`src/rtl/comptest_emu_pkg.sv`:
```
// Shared types and constants for the comparator emulator.
package comptest_emu_pkg;

    localparam int ERR_MODE_W = 2;

    typedef enum logic [2:0] {
        IDLE    = 3'd0,
        PULSE   = 3'd1,
        LATENCY = 3'd2,
        EMIT    = 3'd3,
        DEAD    = 3'd4
    } state_t;

    localparam logic [ERR_MODE_W-1:0] ERR_NONE        = 2'd0;
    localparam logic [ERR_MODE_W-1:0] ERR_WRONG_HS    = 2'd1;
    localparam logic [ERR_MODE_W-1:0] ERR_EXTRA_BIT   = 2'd2;
    localparam logic [ERR_MODE_W-1:0] ERR_INV_COMPOUT = 2'd3;

endpackage

```
`src/rtl/comparator_emulator_sat_counter.sv`:
```
// Saturating up-counter with synchronous clear; clear wins over increment.
module sat_counter #(
    parameter int CNT_W = 16
) (
    input  logic             clock,
    input  logic             reset,
    input  logic             clr,
    input  logic             inc,
    output logic [CNT_W-1:0] count
);

    logic [CNT_W-1:0] r_count;

    // Count up on inc, hold at all-ones, clear on reset or clr.
    always_ff @(posedge clock) begin
        if (reset || clr) begin
            r_count <= '0;
        end else if (inc && (r_count != '1)) begin
            r_count <= r_count + {{(CNT_W-1){1'b0}}, 1'b1};
        end else begin
            r_count <= r_count;
        end
    end

    assign count = r_count;

endmodule

```
`src/rtl/comparator_emulator.sv`:
```
// Behavioural comparator/triad stand-in: answers an injector pulse window
// with a halfstrip hit word and compout level after a programmable latency.
module comparator_emulator
    import comptest_emu_pkg::*;
#(
    parameter int LAT_W = 4,
    parameter int CNT_W = 16
) (
    input  logic                  clock,
    input  logic                  reset,
    input  logic                  pulse_en,
    input  logic                  compin,
    input  logic [4:0]            active_halfstrip,
    input  logic                  response_en,
    input  logic [LAT_W-1:0]      latency,
    input  logic [1:0]            hit_width,
    input  logic [LAT_W-1:0]      deadtime,
    input  logic [ERR_MODE_W-1:0] err_mode,
    input  logic                  cnt_rst,
    output logic [31:0]           halfstrips,
    output logic                  compout,
    output logic                  busy,
    output logic [CNT_W-1:0]      pulses_seen,
    output logic [CNT_W-1:0]      responses_sent,
    output logic                  overrun
);

    state_t                r_state;
    logic                  r_pulse_en_q;
    logic [4:0]            r_hs;
    logic [ERR_MODE_W-1:0] r_mode;
    logic                  r_resp_en;
    logic                  r_compin_seen;
    logic [LAT_W-1:0]      r_lat_cnt;
    logic [1:0]            r_emit_cnt;
    logic [LAT_W-1:0]      r_dead_cnt;
    logic [31:0]           r_halfstrips;
    logic                  r_compout;
    logic                  r_overrun;

    logic                  w_rise;
    logic                  w_accept;
    logic                  w_lat_done;
    logic                  w_emit_start;
    logic [4:0]            w_hs_next;
    logic [4:0]            w_hs_pair;
    logic [31:0]           w_pattern;
    logic                  w_compout;

    assign w_rise       = pulse_en & ~r_pulse_en_q;
    assign w_accept     = (r_state == IDLE) && w_rise;
    assign w_lat_done   = (r_state == LATENCY) && (r_lat_cnt == latency);
    assign w_emit_start = w_lat_done && r_resp_en;
    assign w_hs_next    = r_hs + 5'd1;
    assign w_hs_pair    = r_hs ^ 5'd1;

    // Hit word and compout level for the captured fault mode.
    always_comb begin
        w_pattern = 32'd0;
        w_compout = r_compin_seen;
        case (r_mode)
            ERR_NONE:        w_pattern = 32'd1 << r_hs;
            ERR_WRONG_HS:    w_pattern = 32'd1 << w_hs_next;
            ERR_EXTRA_BIT:   w_pattern = (32'd1 << r_hs) | (32'd1 << w_hs_pair);
            ERR_INV_COMPOUT: begin
                w_pattern = 32'd1 << r_hs;
                w_compout = ~r_compin_seen;
            end
            default:         w_pattern = 32'd1 << r_hs;
        endcase
    end

    // Registered copy of pulse_en for rising-edge detection.
    always_ff @(posedge clock) begin
        if (reset) begin
            r_pulse_en_q <= 1'b0;
        end else begin
            r_pulse_en_q <= pulse_en;
        end
    end

    // Response sequencer with registered hit outputs.
    always_ff @(posedge clock) begin
        if (reset) begin
            r_state       <= IDLE;
            r_hs          <= 5'd0;
            r_mode        <= ERR_NONE;
            r_resp_en     <= 1'b0;
            r_compin_seen <= 1'b0;
            r_lat_cnt     <= '0;
            r_emit_cnt    <= 2'd0;
            r_dead_cnt    <= '0;
            r_halfstrips  <= 32'd0;
            r_compout     <= 1'b0;
        end else begin
            case (r_state)
                IDLE: begin
                    if (w_rise) begin
                        r_state       <= PULSE;
                        r_hs          <= active_halfstrip;
                        r_mode        <= err_mode;
                        r_resp_en     <= response_en;
                        r_compin_seen <= 1'b0;
                    end
                end
                PULSE: begin
                    r_compin_seen <= r_compin_seen | compin;
                    if (!pulse_en) begin
                        r_state   <= LATENCY;
                        r_lat_cnt <= '0;
                    end
                end
                LATENCY: begin
                    if (w_lat_done) begin
                        r_dead_cnt <= '0;
                        if (r_resp_en) begin
                            r_state      <= EMIT;
                            r_emit_cnt   <= 2'd0;
                            r_halfstrips <= w_pattern;
                            r_compout    <= w_compout;
                        end else begin
                            r_state <= DEAD;
                        end
                    end else begin
                        r_lat_cnt <= r_lat_cnt + {{(LAT_W-1){1'b0}}, 1'b1};
                    end
                end
                EMIT: begin
                    if (r_emit_cnt == hit_width) begin
                        r_state      <= DEAD;
                        r_dead_cnt   <= '0;
                        r_halfstrips <= 32'd0;
                        r_compout    <= 1'b0;
                    end else begin
                        r_emit_cnt <= r_emit_cnt + 2'd1;
                    end
                end
                DEAD: begin
                    if (r_dead_cnt == deadtime) begin
                        r_state <= IDLE;
                    end else begin
                        r_dead_cnt <= r_dead_cnt + {{(LAT_W-1){1'b0}}, 1'b1};
                    end
                end
                default: begin
                    r_state      <= IDLE;
                    r_halfstrips <= 32'd0;
                    r_compout    <= 1'b0;
                end
            endcase
        end
    end

    // Sticky flag for a pulse window that opened while a response was in flight.
    always_ff @(posedge clock) begin
        if (reset || cnt_rst) begin
            r_overrun <= 1'b0;
        end else if (w_rise && (r_state != IDLE)) begin
            r_overrun <= 1'b1;
        end else begin
            r_overrun <= r_overrun;
        end
    end

    sat_counter #(.CNT_W(CNT_W)) u_pulses_cnt (
        .clock (clock),
        .reset (reset),
        .clr   (cnt_rst),
        .inc   (w_accept),
        .count (pulses_seen)
    );

    sat_counter #(.CNT_W(CNT_W)) u_responses_cnt (
        .clock (clock),
        .reset (reset),
        .clr   (cnt_rst),
        .inc   (w_emit_start),
        .count (responses_sent)
    );

    assign halfstrips = r_halfstrips;
    assign compout    = r_compout;
    assign busy       = (r_state != IDLE);
    assign overrun    = r_overrun;

endmodule

```
`config.mk`:
```
export PLATFORM = ihp-sg13g2
export DESIGN_NAME = comparator_emulator
export DESIGN_NICKNAME = d
export VERILOG_FILES = /design/src/rtl/comptest_emu_pkg.sv /design/src/rtl/comparator_emulator_sat_counter.sv /design/src/rtl/comparator_emulator.sv
export SDC_FILE = /design/constraint.sdc
export NUM_CORES = 1
export LEC_CHECK = 0
export BUFFER_PORTS_ARGS = -buffer_cell sg13g2_buf_1
export CORE_MARGIN = 20
export CORE_UTILIZATION = 30
export CTS_CLUSTER_DIAMETER = 40
export CTS_CLUSTER_SIZE = 7
export DETAILED_ROUTE_END_ITERATION = 7
export RECOVER_POWER = 50
export SYNTH_ARGS = -nofsm -noshare
export SYNTH_HDL_FRONTEND = slang
export SYNTH_HIERARCHICAL = 1
export SYNTH_SLANG_ARGS = --single-unit
```
`constraint.sdc`:
```
create_clock -name clock -period 2.97 [get_ports clock]
set_input_delay 0.1485 -clock clock [delete_from_list [all_inputs] [get_ports clock]]
set_output_delay 0.1485 -clock clock [all_outputs]
set_load 0.01 [all_outputs]
```
==> flow_summary.toml, run 1 <==
[placement]
port_buffers = 89
placed_area_um2 = 9520
gp_congestion = 0.517
hpwl_um = 13500

[sta]
max_freq_ghz = 0.517
hold_violations = 0
slew_violations = 0
fanout_violations = 1
tightest_slew_ns = 0.420
tns_ns = 0
fin_crit_sh = 0.651
min_period_ns = 1.93
fin_worst_skew_ns = 0.0136
slew_headroom = 0.833
rsz0062_at_grt = "false"
setup_viol = 0

[yosys]
synth_area_leader_cell = "dfrbpq_1"
synth_top_area_share = 0.527
synth_seq_area_share = 0.527
yosysMostFrequentCell = "dfrbpq_1"
ys_types = 35
synth_warnings = 5
ys_seq_elements = 89
netlist_top_cells_count = "89 x dfrbpq_1, 80 x nand2_1, 59 x o21ai_1"
synth_area_leaders = "dfrbpq_1 53%, nand2_1 7.0%, o21ai_1 6.5%"
ys.flop_type = "dfrbpq_1"
netlist_area_um2 = 8270
synth_area_per_cell_um2 = 16.2
syn_inst = 511

[pwr]
finalPower_mw = 3.15
power.density_nw_per_um2 = 305
leakage_nw = 1070
peakVddDrop_v = 0.00729

[critical_path]
crit_chain = "xnor2_1 -> nand4_1 -> nor4_2 -> nand4_1 -> nor3_1 -> mux2_1 -> and2_1"
worstPathMaxFanout = 7
slowest_delay_ns = 0.41
critPathKind = "register to register"
cp-end-kind = "register"
crit_buf_inv = 0
crit_arrival_ns = 2.12
crit_family = "simple AND/OR/NAND/NOR gates"
cp_slowest_cell = "nor4_2"
cp-start-kind = "register"
crit_top_cell = "nand4_1"
cp.required_ns = 3.15

[cts]
cts-root-buf = "buf_8"
cts_buffers = 17
cts.sinks = 89
post_cts_resize_count = 0
tritoncts = "done"
clkLatencyLatePin_ns = 0.30
cts_setup_buffers = 0
postCtsHoldBufs = 0
clk_pin_slew_ns = 0.03
cts.path.max_buffers = 2
cts.htree.levels = 4

[detailed_routing]
postRouteAntennaNets = 0
routed-via-count = 3821
route.detailed.drc = 0
drt_wl_total_um = 16800
wl_per_cell_um = 23.7
viasPerCell = 5.38
drtPass1Iterations = 4
drt_iter0_drc = 153

[floorplanning]
taps = 0
die_x_um = 206
coreArea_um2 = 26900
dieHeight_um = 206
die_area_um2 = 42400
io_pins = 90
initial_core_util = 0.307
row_count = 43

[final_layout]
syn2layout_area_growth_pct = 24.7
drive_gt1_frac = 0.0451
fin_area_um2 = 10300
diodes = 0
nNetsFinal = 728

[global_routing]
grt_max_degree = 17
grt_pass1_wl_um = 26100
grt-ovfl-total = 0
grt_usage = 0.0546
antenna_found_initial = 0
grt_pass1_vias = 3959

[hold_path]
hold_class = "input pin to register"

[run_status]
violations = "fanout limit"
outcome = "finished, violations left"

[flow_run]
maxCapViolCount = 0
==> sequential cells by signal, indices dropped and copies added, names as in the netlist, 2 cells and up <==
register / count
halfstrips: 32
r_mode: 2
u_responses_cnt/count: 16
r_lat_cnt: 4
r_emit_cnt: 2
r_hs: 5
r_dead_cnt: 4
u_pulses_cnt/count: 16
r_state: 3
==> power breakdown <==
group          total (mW)  internal (mW)  switching [mW]
clock network        1.19          0.813           0.380
logic               0.254         0.0916           0.162
registers            1.70           1.67          0.0276
total                3.15           2.58           0.570
==> stage by stage <==
step / hold slack (ns) / utilization / instances / setup WS [ns]
after floorplan: 0.207 / - / 597 / 1.28
after global placement: 0.270 / 0.354 / 686 / 1.06
after detailed placement: 0.278 / 0.354 / 686 / 0.988
after CTS: 0.00521 / 0.383 / 710 / 0.983
after global routing: 0.0181 / 0.383 / 710 / 0.771
final: 0.0221 / 0.383 / 710 / 1.04
==> per-layer routing <==
metal   vias to the layer above  GRT usage  routed length, um
Metal5                        -          0                  3
Metal4                        2          0                 72
Metal3                       32     0.0873               7310
Metal2                     1649      0.136               9430
Metal1                     2138          -                  -
==> final cells by class <==
| class | instances | area (um^2) |
|---|---|---|
| fill | 1747 | 16600 |
| sequential | 89 | 4360 |
| multi-input combinational | 385 | 3660 |
| timing repair buffer | 105 | 762 |
| clock buffer | 17 | 749 |
| tie | 89 | 646 |
| inverter | 18 | 98.0 |
| clock inverter | 7 | 38.1 |
==> cell families (layout without fill, tap and decap cells) <==
logic type / count (synthesis) / count (layout) / share of synthesized area
and+or+nand+nor: 255 / 255 / 0.280
xor gates and xnor gates: 13 / 13 / 0.0228
other: 3 / 89 / 0.00263
muxes: 7 / 7 / 0.0154
buffers and inverters: 34 / 147 / 0.0277
DFF: 89 / 89 / 0.527
AOI/OAI and AO/OA: 110 / 110 / 0.124
==> cells in the final DEF (no fill, tap or decap), drive strengths merged <==
master  instances
a21o            2
a21oi          42
a221oi          2
a22oi           5
and2           21
and3            5
and4            8
buf           122
dfrbpq         89
inv            25
mux2            7
nand2          82
nand2b          7
nand3          11
nand3b          2
nand4          12
nor2           42
nor2b          18
nor3           28
nor4            6
o21ai          59
or2             5
or3             6
or4             2
tiehi          89
xnor2           6
xor2            7
==> final timing paths <==
kind	start	endpoint	slack (ns)	cells past startpoint
max reg2reg	r_lat_cnt[0]	u_responses_cnt/count[11]	1.04	7
min reg2reg	halfstrips[29]	halfstrips[29]	0.28	2
max	r_lat_cnt[0]	u_responses_cnt/count[11]	1.04	7
min	active_halfstrip[4]	r_hs[4]	0.02	3
==> worst reg2reg max path: cells and delay by family, from the launching register on <==
kind,cells,stage delay (ns)
flops,1,0.24
mux,1,0.21
xor+xnor,1,0.12
simple gates,5,1.25
Power figures use the tool's default switching activity.
==> run 2, diff against run 1 <==
==> constraint.sdc (replaced) <==
create_clock -name clock -period 1.9 [get_ports clock]
set_input_delay 0.095 -clock clock [delete_from_list [all_inputs] [get_ports clock]]
set_output_delay 0.095 -clock clock [all_outputs]
set_load 0.01 [all_outputs]
==> flow_summary.toml, run 2 (synthesized netlist as in run 1, its figures left out) <==
[run_status]
violations = "hold timing, fanout limit"
outcome = "finished, violations left"

[placement]
gp_congestion = 0.515
dpl.cell_count = 692
hpwl_um = 13100
port_buffers = 89

[pwr]
leakage_nw = 1060
peakVddDrop_v = 0.0103
power.density_nw_per_um2 = 470

[final_layout]
final_cells = 725
nNetsFinal = 743
final_common_cell = "buf_1"
final_cell_mix = "110 x buf_1, 89 x dfrbpq_1, 89 x tiehi"
syn2layout_area_growth_pct = 27.1
seqCellArea_um2 = 4360
largest_register_ffs = 32
diodes = 0
multiInputGateArea_um2 = 3660
drive_gt1_frac = 0.0469
nFillCells = 1740

[sta]
slew_headroom = 0.822
rsz0062_at_grt = "false"
fin_worst_skew_ns = 0.00515
tightest_slew_ns = 0.447
max_freq_ghz = 0.595
min_period_ns = 1.68
setup_viol = 0
tns_ns = 0
fanout_violations = 1
fin_crit_sh = 0.884
slew_violations = 0
hold_violations = 1
fin_hold_ws_ns = -0.00246

[global_routing]
grt_pass1_wl_um = 25900
antenna_found_initial = 0
grt_max_degree = 17
grt_usage = 0.0547
grt-ovfl-total = 0
grt_pass1_vias = 3979

[detailed_routing]
dr_wl_metal4_um = 63
viasPerCell = 5.33
route.detailed.drc = 0
routed-via-count = 3862
drtPass1Iterations = 4
wl_metal2_um = 9250
drt_iter0_drc = 129
drt_wl_total_um = 16700
postRouteAntennaNets = 0
wl_per_cell_um = 23.1
wl_metal3_um = 7410

[critical_path]
crit_family = "simple AND/OR/NAND/NOR gates"
crit_buf_inv = 1
crit_chain = "xnor2_1 -> nand4_1 -> nor4_2 -> buf_8 -> nand4_1 -> nor3_1 -> mux2_1 -> and2_1"
cp-start-kind = "register"
r2r_slack_ns = 0.22
startpoint = "r_lat_cnt[0]"
crit_arrival_ns = 1.86
slowest_delay_ns = 0.24
cp.required_ns = 2.08
crit_top_cell = "nand4_1"
cp_slowest_cell = "dfrbpq_1"
worstPathMaxFanout = 6
critPathKind = "register to register"
rr_startpoint = "r_lat_cnt[0]"
cp-end-kind = "register"

[cts]
cts.htree.levels = 4
cts-root-buf = "buf_8"
clk_pin_slew_ns = 0.03
cts.sinks = 89
tritoncts = "done"
cts.path.max_buffers = 2
clkLatencyLatePin_ns = 0.30
cts_buffers = 17

[floorplanning]
die_area_um2 = 42400
coreArea_um2 = 26900
dieHeight_um = 206
die_x_um = 206
initial_core_util = 0.307
io_pins = 90
row_count = 43
taps = 0

[hold_path]
hold_class = "input pin to register"
worstHoldStart = "active_halfstrip[3]"

[flow_run]
maxCapViolCount = 0
run 2: cell count changes in the layout (fill, tap and decap cells not counted), sizes merged:
cell         before  now
buf             122  129
dlygate4sd3       0    8
run 2: power by group:
group / total, mW / switching, mW / internal [mW]
logic: 0.404 / 0.252 / 0.152
clock network: 1.87 / 0.598 / 1.27
registers: 2.66 / 0.0489 / 2.61
total: 4.94 / 0.898 / 4.04
run 2: layout make-up:
cell class              instances  area share
flip-flops and latches         89       0.415
inverters                      18     0.00932
repair buffers                120      0.0915
multi-input cells             385       0.348
clock buffers                  17      0.0713
tie cells                      89      0.0615
clock inverters                 7     0.00363
run 2: worst reg2reg max path, stage by stage, from the launching register on:
cell and delay [ns]:
dfrbpq_1 0.24, xnor2_1 0.12, nand4_1 0.21, nor4_2 0.22
buf_8 0.13, nand4_1 0.16, nor3_1 0.20, mux2_1 0.21
and2_1 0.07
run 2: routing by layer:
layer,track usage,vias to the layer above,share of wire
Metal5,0,-,0
Metal4,0,0,0.0038
Metal3,0.0877,22,0.44
Metal2,0.136,1668,0.55
Metal1,-,2172,-
run 2: path summary, 6_finish.rpt:
path,end,cells past startpoint
worst max-delay path,u_responses_cnt/count[11],8
worst min-delay path,r_hs[3],3
worst max register to register,u_responses_cnt/count[11],8
worst min register to register,halfstrips[22],2
run 2: what timing repair did:
| action | in CTS | in global routing |
|---|---|---|
| setup endpoints to repair | 0 | 6 |
| resized for setup | 0 | 0 |
| hold buffers | 8 | 0 |
| setup buffers | 0 | 1 |
| endpoints found under the hold margin | 8 | 0 |
run 2: metrics by stage:
step	cell area [um^2]	power (mW)	setup slack, ns	util	hold slack (ns)
6_report	10500	4.94	0.220	0.390	-0.00246
3_3_place_gp	9570	3.08	0.148	0.355	0.270
3_5_place_dp	9570	3.08	0.0990	0.355	0.275
5_1_grt	10500	5.11	0.0303	0.390	0.0138
4_1_cts	10500	4.98	0.0787	0.390	0.00128
2_1_floorplan	8890	2.96	0.208	-	0.153
